<file path="src/rtl/dual_issue_scheduler_pkg.sv">
// Shared types for the dual-issue scheduler.
// FSM state, register index type and stall counter width.
package dual_issue_scheduler_pkg;

  localparam int CNT_W = 16;

  typedef logic [4:0] reg_idx_t;

  typedef enum logic {
    PAIR,
    SECOND
  } state_t;

endpackage

</file>
<file path="src/rtl/dual_issue_scheduler_hazard_check.sv">
// Pairwise hazard between an older producer and a younger consumer.
// Flags a RAW on rd (x0 excluded) or a shared memory-port conflict.
module hazard_check
  import dual_issue_scheduler_pkg::*;
(
  input  logic     p_wr,
  input  reg_idx_t p_rd,
  input  logic     p_mem,
  input  reg_idx_t c_rs1,
  input  reg_idx_t c_rs2,
  input  logic     c_rs2_used,
  input  logic     c_mem,
  output logic     hit
);

  logic rs1_hit;
  logic rs2_hit;
  logic raw;

  assign rs1_hit = p_rd == c_rs1;
  assign rs2_hit = c_rs2_used & (p_rd == c_rs2);
  assign raw     = p_wr & (p_rd != '0) & (rs1_hit | rs2_hit);
  assign hit     = raw | (p_mem & c_mem);

endmodule

</file>
<file path="src/rtl/dual_issue_scheduler.sv">
// In-order dual-issue scheduler: co-issues a decoded pair or splits it,
// inserting one bubble on a load-use hazard against the last issued load.
module dual_issue_scheduler
  import dual_issue_scheduler_pkg::*;
(
  input  logic             clk,
  input  logic             rst,
  input  logic             in_valid,
  output logic             in_ready,
  input  reg_idx_t         s0_rd,
  input  reg_idx_t         s0_rs1,
  input  reg_idx_t         s0_rs2,
  input  logic             s0_wr,
  input  logic             s0_rs2_used,
  input  logic             s0_load,
  input  logic             s0_store,
  input  logic             s0_ctrl,
  input  reg_idx_t         s1_rd,
  input  reg_idx_t         s1_rs1,
  input  reg_idx_t         s1_rs2,
  input  logic             s1_wr,
  input  logic             s1_rs2_used,
  input  logic             s1_load,
  input  logic             s1_store,
  input  logic             s1_ctrl,
  input  logic             out_ready,
  input  logic             flush,
  output logic             lane0_valid,
  output logic             lane1_valid,
  output logic             lane0_is_slot1,
  output logic [CNT_W-1:0] lu_stall_cnt
);

  state_t   state;
  state_t   state_nxt;
  logic     lu_valid;
  reg_idx_t lu_rd;

  logic     pair_hit;
  logic     lu0_hit;
  logic     lu1_hit;
  logic     co_issue;
  logic     bubble;
  logic     ld_issue;
  reg_idx_t ld_rd;

  // Slot 1 never needs its own wr/ctrl bits: nothing younger is checked.
  logic unused_in;
  assign unused_in = &{1'b0, s1_wr, s1_ctrl};

  hazard_check u_pair (
    .p_wr       (s0_wr),
    .p_rd       (s0_rd),
    .p_mem      (s0_load | s0_store),
    .c_rs1      (s1_rs1),
    .c_rs2      (s1_rs2),
    .c_rs2_used (s1_rs2_used),
    .c_mem      (s1_load | s1_store),
    .hit        (pair_hit)
  );

  hazard_check u_lu0 (
    .p_wr       (lu_valid),
    .p_rd       (lu_rd),
    .p_mem      (1'b0),
    .c_rs1      (s0_rs1),
    .c_rs2      (s0_rs2),
    .c_rs2_used (s0_rs2_used),
    .c_mem      (1'b0),
    .hit        (lu0_hit)
  );

  hazard_check u_lu1 (
    .p_wr       (lu_valid),
    .p_rd       (lu_rd),
    .p_mem      (1'b0),
    .c_rs1      (s1_rs1),
    .c_rs2      (s1_rs2),
    .c_rs2_used (s1_rs2_used),
    .c_mem      (1'b0),
    .hit        (lu1_hit)
  );

  assign co_issue = !s0_ctrl & !pair_hit & !lu1_hit;

  always_comb begin
    lane0_valid    = 1'b0;
    lane1_valid    = 1'b0;
    lane0_is_slot1 = 1'b0;
    in_ready       = 1'b0;
    bubble         = 1'b0;
    state_nxt      = state;
    if (rst) begin
      state_nxt = PAIR;
    end else if (flush) begin
      in_ready  = 1'b1;
      state_nxt = PAIR;
    end else if (out_ready) begin
      unique case (state)
        PAIR: begin
          if (in_valid) begin
            if (lu0_hit) begin
              bubble = 1'b1;
            end else begin
              lane0_valid = 1'b1;
              if (co_issue) begin
                lane1_valid = 1'b1;
                in_ready    = 1'b1;
              end else begin
                state_nxt = SECOND;
              end
            end
          end
        end
        SECOND: begin
          if (lu1_hit) begin
            bubble = 1'b1;
          end else begin
            lane0_valid    = 1'b1;
            lane0_is_slot1 = 1'b1;
            in_ready       = 1'b1;
            state_nxt      = PAIR;
          end
        end
      endcase
    end
  end

  // At most one lane carries a load, so the selects are exclusive.
  always_comb begin
    ld_issue = 1'b0;
    ld_rd    = '0;
    unique case (1'b1)
      lane0_valid & !lane0_is_slot1 & s0_load: begin
        ld_issue = 1'b1;
        ld_rd    = s0_rd;
      end
      (lane1_valid | lane0_is_slot1) & s1_load: begin
        ld_issue = 1'b1;
        ld_rd    = s1_rd;
      end
      default: ;
    endcase
  end

  always_ff @(posedge clk or posedge rst) begin
    if (rst) begin
      state        <= PAIR;
      lu_valid     <= 1'b0;
      lu_rd        <= '0;
      lu_stall_cnt <= '0;
    end else if (flush) begin
      state    <= PAIR;
      lu_valid <= 1'b0;
    end else if (out_ready) begin
      state    <= state_nxt;
      lu_valid <= ld_issue & (ld_rd != '0);
      if (ld_issue)
        lu_rd <= ld_rd;
      if (bubble && lu_stall_cnt != '1)
        lu_stall_cnt <= lu_stall_cnt + 1'b1;
    end
  end

endmodule

</file>
<file path="config.mk">
export PLATFORM = ihp-sg13g2
export DESIGN_NAME = dual_issue_scheduler
export DESIGN_NICKNAME = d
export VERILOG_FILES = /design/src/rtl/dual_issue_scheduler_pkg.sv /design/src/rtl/dual_issue_scheduler_hazard_check.sv /design/src/rtl/dual_issue_scheduler.sv
export SDC_FILE = /design/constraint.sdc
export NUM_CORES = 1
export LEC_CHECK = 0
export ABC_AREA = 1
export ABC_CLOCK_PERIOD_IN_PS = 5000
export BUFFER_PORTS_ARGS = -buffer_cell sg13g2_buf_2
export CAP_MARGIN = 25
export CORE_ASPECT_RATIO = 0.9
export CORE_UTILIZATION = 34
export CTS_CLUSTER_DIAMETER = 80
export DETAILED_ROUTE_END_ITERATION = 8
export MAX_ROUTING_LAYER = Metal4
export PLACE_DENSITY = 0.62
export SETUP_SLACK_MARGIN = 0.5
export SLEW_MARGIN = 15
export SYNTH_ARGS = -nofsm -noshare
export SYNTH_HDL_FRONTEND = slang
export SYNTH_HIERARCHICAL = 1
export SYNTH_SLANG_ARGS = --single-unit
</file>
<file path="constraint.sdc">
create_clock -name clk -period 5 [get_ports clk]
set_input_delay 0.75 -clock clk [delete_from_list [all_inputs] [get_ports clk]]
set_output_delay 0.75 -clock clk [all_outputs]
set_load 0.005 [all_outputs]
</file>
==> results of run 1 <==
-- sequential cells by signal (all words and copies together), names as in the netlist --
signal	flops
lu_rd	5
lu_stall_cnt	16
lu_valid	1
state	1
-- per-stage QoR --
step	power (mW)	cells	hold slack, ns
finish	0.467	329	0.305
floorplan	0.359	256	0.286
detailed placement	0.396	323	0.300
global placement	0.393	323	0.289
CTS	0.471	329	0.310
global route	0.492	329	0.333
-- cell type report --
cell class	instances	area (um^2)	share of cell area, %
flip-flops and latches	23	1130	28.4
repair buffers	70	621	15.7
tie cells	4	29.0	0.732
clock buffers	5	72.6	1.83
inverters	29	163	4.12
clock inverters	1	5.44	0.137
multi-input cells	197	1950	49.1
-- path summary, 6_finish.rpt --
check                                              from                           end  slack [ns]  cells after the start
setup / recovery                              s1_rs1[1]                      in_ready        2.51                     12
setup reg to reg                   lu_rd[1]$_DFFE_PP0P_   lu_stall_cnt[8]$_DFFE_PP0P_        2.98                     13
hold reg to reg            lu_stall_cnt[10]$_DFFE_PP0P_  lu_stall_cnt[10]$_DFFE_PP0P_        0.31                      2
max in group asynchronous                           rst   lu_stall_cnt[6]$_DFFE_PP0P_        3.65                      4
min in group asynchronous                           rst  lu_stall_cnt[12]$_DFFE_PP0P_        0.88                      2
hold / removal             lu_stall_cnt[10]$_DFFE_PP0P_  lu_stall_cnt[10]$_DFFE_PP0P_        0.31                      2
-- placed cells by master (no fill, tap or decap), types with 10 or more instances in the layout --
cell type  Yosys  layout
buf_2          0      62
inv_1         26      27
nand3_1       18      18
nand2b_1      10      10
xnor2_1       16      16
dfrbpq_1      23      23
xor2_1        22      22
nand2_2       21      21
nor2_1        28      28
nand2_1       41      41
-- cell families (layout without fill, tap and decap cells) --
| kind of cell | after synthesis | after routing | share of synthesized area (%) |
|---|---|---|---|
| simple gates | 141 | 141 | 37.2 |
| flops | 23 | 23 | 34.3 |
| compound gates | 18 | 18 | 5.18 |
| xor+xnor | 38 | 38 | 16.8 |
| buf+inv | 32 | 105 | 6.34 |
| other cells | 1 | 4 | 0.221 |
-- power groups by stage --
stage                     Combinational [mW]  Clock [mW]  Sequential [mW]
after CTS                             0.0957      0.0778            0.297
after global routing                   0.108      0.0842            0.300
after detailed placement              0.0952           0            0.300
final                                 0.0952      0.0752            0.297
after global placement                0.0927           0            0.300
after floorplan                       0.0656           0            0.293
-- per-layer routing --
metal | GRT usage [%] | up-vias
Metal2 | 13.4 | 713
Metal1 | - | 963
Metal3 | 8.00 | 11
Metal5 | - | -
Metal4 | 0 | 0
-- worst max-delay path: stages --
cell     delay (ns)
buf_2          0.07
xnor2_1        0.09
nand2_1        0.05
nor2b_1        0.04
nand2_1        0.03
nand2_1        0.05
nand2_1        0.05
nand2_1        0.10
nor3_1         0.19
nand3_1        0.14
a21oi_1        0.09
buf_2          0.09
==> flow_summary.toml, run 1 <==
[outcome]
status = "finished, final reports clean"

[worst_hold_path]
worst_hold_path_type = "register to register"

[detailed_routing]
antenna_left = 0
first_iter_violations = 56
wl_per_cell_um = 20.3
wl_metal2_um = 3680
wirelength_um = 6680
route.metal4.wl_um = 35
top_layer_used = "Metal4"
dr.pass1.iters = 4
num_vias = 1687
drc = 0
avgViaCountPerCell = 5.13
metal3_length_um = 2960

[place]
io_buffers = 62
dpl.hpwl_um = 5610
gp_congestion = 0.621
placed_area_um2 = 3890
place_ws_ns = 2.50

[power_and_ir_drop]
intPower_mw = 0.362
leakagePower_nw = 351
switchingPower_mw = 0.104
powerDensity_nw_per_um2 = 118
p_clk_share_pct = 16.1
vdd_drop_max_uv = 2070
p_sw_share_pct = 22.3
pwr-share-seq_pct = 63.5
combPwrFrac_pct = 20.4

[clock_tree]
clockBufferDepth = 2
clock_sinks = 23
cts-root-buf = "buf_4"
path_clk_slew_ns = 0.04
cts_buffers = 5
htree_levels = 2
holdBufCountCts = 0
cts_tree = "built"
cts.repair.resized = 0
clk_latency_ns = 0.19
postCtsSetupRepairBufs = 0

[logic_synthesis]
avgSynthCellArea_um2 = 13.0
ys_seq_elements = 23
synth-seq-area-share_pct = 34.3
yosys.area.top_type = "dfrbpq_1"
synth_most_common_cell = "nand2_1"
syn_inst = 253
yosysWarnings = 6
synthTopCellsByArea = "dfrbpq_1 34%, xor2_1 9.7%, nand2_1 9.0%"
yosys.area.top_type_share_pct = 34.3
syn-cell-area_um2 = 3290
synthFlopType = "dfrbpq_1"
synth_commonest_cells = "41 x nand2_1, 28 x nor2_1, 26 x inv_1"
ys_types = 25

[timing]
max_freq_mhz = 402
tightest_slew_ns = 0.429
fin_setup_tns_ns = 0
fin_ws_ns = 2.51
period_share_pct = 49.8
drv_fanout = 0
slew_viol_final = 0
finalSetupViolCount = 0
finalHoldViolCount = 0
period_needed_ns = 2.49
rsz0062_at_grt = "no"
maxSlewHeadroom_pct = 82.9
skew_ns = 0.00352

[grt]
grt_overflow = 0
grt_antenna_before_repair = 0
grtUsageTotal_pct = 7.25
grt_pass1_vias = 1783
grt_pass1_wl_um = 10500
grt_max_degree = 9

[cells_and_area]
finish.utilization_pct = 42.3
num-fill-cells = 617
finalNetCount = 375
diodes = 0
drive_above_1_share_pct = 28.3
finalInstanceArea_um2 = 3960
areaGrowthSynthToFinish_pct = 20.5

[floorplan]
ioPinCount = 65
start_util_pct = 35.1
row_count = 24
dieArea_um2 = 17800
nWellTaps = 0
core_um2 = 9360
die_x_um = 139
die_h_um = 128

[worst_setup_path]
crit_path_max_fanout = 3
crit_path_end_kind = "output pin"
arrival_ns = 1.74
start_kind = "input port"
critPathRequiredTime_ns = 4.25
worst-setup-path-type = "input port to output pin"

[run]
cap_viol_max_count = 0
(Power assumes the default switching activity.)
==> run 2: changes to the inputs <==
ABC_CLOCK_PERIOD_IN_PS = 2400   (was 5000)
clock period = 2.4 ns   (was 5 ns; I/O delays follow)
==> flow_summary.toml, run 2 (synthesis gave the netlist of run 1 again) <==
[power_and_ir_drop]
powerDensity_nw_per_um2 = 243
p_sw_share_pct = 22.7
p_clk_share_pct = 16.3
leakagePower_nw = 348
p_total_mw = 0.987
vdd_drop_max_uv = 1260
switchingPower_mw = 0.224
combPwrFrac_pct = 20.5
intPower_mw = 0.763
pwr-share-seq_pct = 63.2

[worst_setup_path]
arrival_ns = 1.82
crit_path_max_fanout = 8
crit_path_end_kind = "register"
critPathRequiredTime_ns = 2.47
worst-setup-path-type = "register to register"
crit_slowest_cell = "dfrbpq_1"
cpPeakStageDelay_ns = 0.25
start_kind = "register"
worstPathCellList = "nand3_1 > nor3_2 > nand4_1 > buf_2 > nor3_2 > nand4_1 > buf_1 > buf_1 > nand3_1 > nand2_1"

[timing]
finalSetupViolCount = 0
max_freq_mhz = 573
tightest_slew_ns = 0.245
period_share_pct = 72.7
drv_fanout = 0
skew_ns = 0.00595
maxSlewHeadroom_pct = 90.2
finalHoldViolCount = 0
rsz0062_at_grt = "no"
period_needed_ns = 1.75
fin_ws_ns = 0.655
fin_setup_tns_ns = 0
slew_viol_final = 0

[detailed_routing]
wl_metal2_um = 3810
dr.pass1.iters = 4
metal3_length_um = 2940
avgViaCountPerCell = 5.12
wirelength_um = 6780
antenna_left = 0
wl_per_cell_um = 20.2
first_iter_violations = 84
drc = 0
num_vias = 1719
top_layer_used = "Metal4"
route.metal4.wl_um = 28

[cells_and_area]
finalInstanceArea_um2 = 4060
diodes = 0
top_regs = "lu_stall_cnt: 16 flops, lu_rd: 5 flops"
areaGrowthSynthToFinish_pct = 23.3
final_cell_mix = "68 x buf_2, 40 x nand2_1, 27 x inv_1, 27 x nor2_1"
final_common_cell = "buf_2"
drive_above_1_share_pct = 32.1
finalNetCount = 382
largest_reg_flops = 16
regMostFlops = "lu_stall_cnt"

[clock_tree]
cts-root-buf = "buf_4"
cts_buffers = 5
clock_sinks = 23
htree_levels = 2
path_clk_slew_ns = 0.04
cts_tree = "built"
clk_latency_ns = 0.19
clockBufferDepth = 2

[floorplan]
dieArea_um2 = 17800
row_count = 24
die_h_um = 128
nWellTaps = 0
start_util_pct = 35.1
die_x_um = 139
ioPinCount = 65
core_um2 = 9360

[place]
place_ws_ns = 0.449
dpl.hpwl_um = 5520
placed_area_um2 = 3900
gp_congestion = 0.623
io_buffers = 62

[grt]
grt_pass1_wl_um = 10700
grt_antenna_before_repair = 0
grtUsageTotal_pct = 7.34
grt_overflow = 0
grt_max_degree = 9
grt_pass1_vias = 1867

[run]
cap_viol_max_count = 0

[outcome]
status = "finished, final reports clean"

[worst_hold_path]
worst_hold_path_type = "register to register"
==> run 2: area by class of cell <==
| class | count | area, um^2 |
|---|---|---|
| Clock inverter | 1 | 5.44 |
| Clock buffer | 5 | 72.6 |
| Multi-Input combinational cell | 197 | 1970 |
| Sequential cell | 23 | 1140 |
| Timing Repair Buffer | 77 | 682 |
| Tie cell | 4 | 29.0 |
| Fill cell | 605 | 5310 |
| Inverter | 29 | 163 |
==> run 2: final timing paths <==
check | startpoint | to | slack (ns) | depth (start not counted)
min in group asynchronous | rst | state$_DFFE_PP0P_ | 0.62 | 3
max reg2reg | lu_stall_cnt[1]$_DFFE_PP0P_ | lu_stall_cnt[3]$_DFFE_PP0P_ | 0.65 | 10
min reg2reg | lu_stall_cnt[5]$_DFFE_PP0P_ | lu_stall_cnt[5]$_DFFE_PP0P_ | 0.30 | 2
max | lu_stall_cnt[1]$_DFFE_PP0P_ | lu_stall_cnt[3]$_DFFE_PP0P_ | 0.65 | 10
max in group asynchronous | rst | lu_stall_cnt[7]$_DFFE_PP0P_ | 1.69 | 3
min | lu_stall_cnt[5]$_DFFE_PP0P_ | lu_stall_cnt[5]$_DFFE_PP0P_ | 0.30 | 2
==> run 2: timing repair <==
action | 4_1_cts | 5_1_grt
gates resized for setup | 0 | 12
endpoints found under the setup margin | 0 | 25
hold buffers | 0 | 0
setup buffers | 0 | 6
==> run 2: worst max-delay path: cells and delay by family (launching register included) <==
| family | cells | cell delay, ns |
|---|---|---|
| and+or+nand+nor | 7 | 0.91 |
| buffers and inverters | 3 | 0.47 |
| DFF | 1 | 0.25 |
==> run 2: layer usage <==
metal,GRT usage [%],vias to the layer above
Metal5,-,-
Metal4,0,0
Metal3,8.37,13
Metal2,13.2,727
Metal1,-,979
==> run 2: per-stage QoR <==
step	hold WS [ns]	instances	utilization [%]
CTS	0.308	330	42.4
global route	0.331	336	43.3
global placement	0.292	324	41.6
detailed placement	0.290	324	41.6
finish	0.304	336	43.3
floorplan	0.286	256	-
==> run 2: power groups by stage <==
stage / logic (mW) / clock network (mW) / registers, mW
floorplan: 0.137 / 0 / 0.611
detailed placement: 0.198 / 0 / 0.626
global route: 0.230 / 0.182 / 0.630
finish: 0.202 / 0.161 / 0.624
global placement: 0.194 / 0 / 0.627
CTS: 0.199 / 0.165 / 0.619
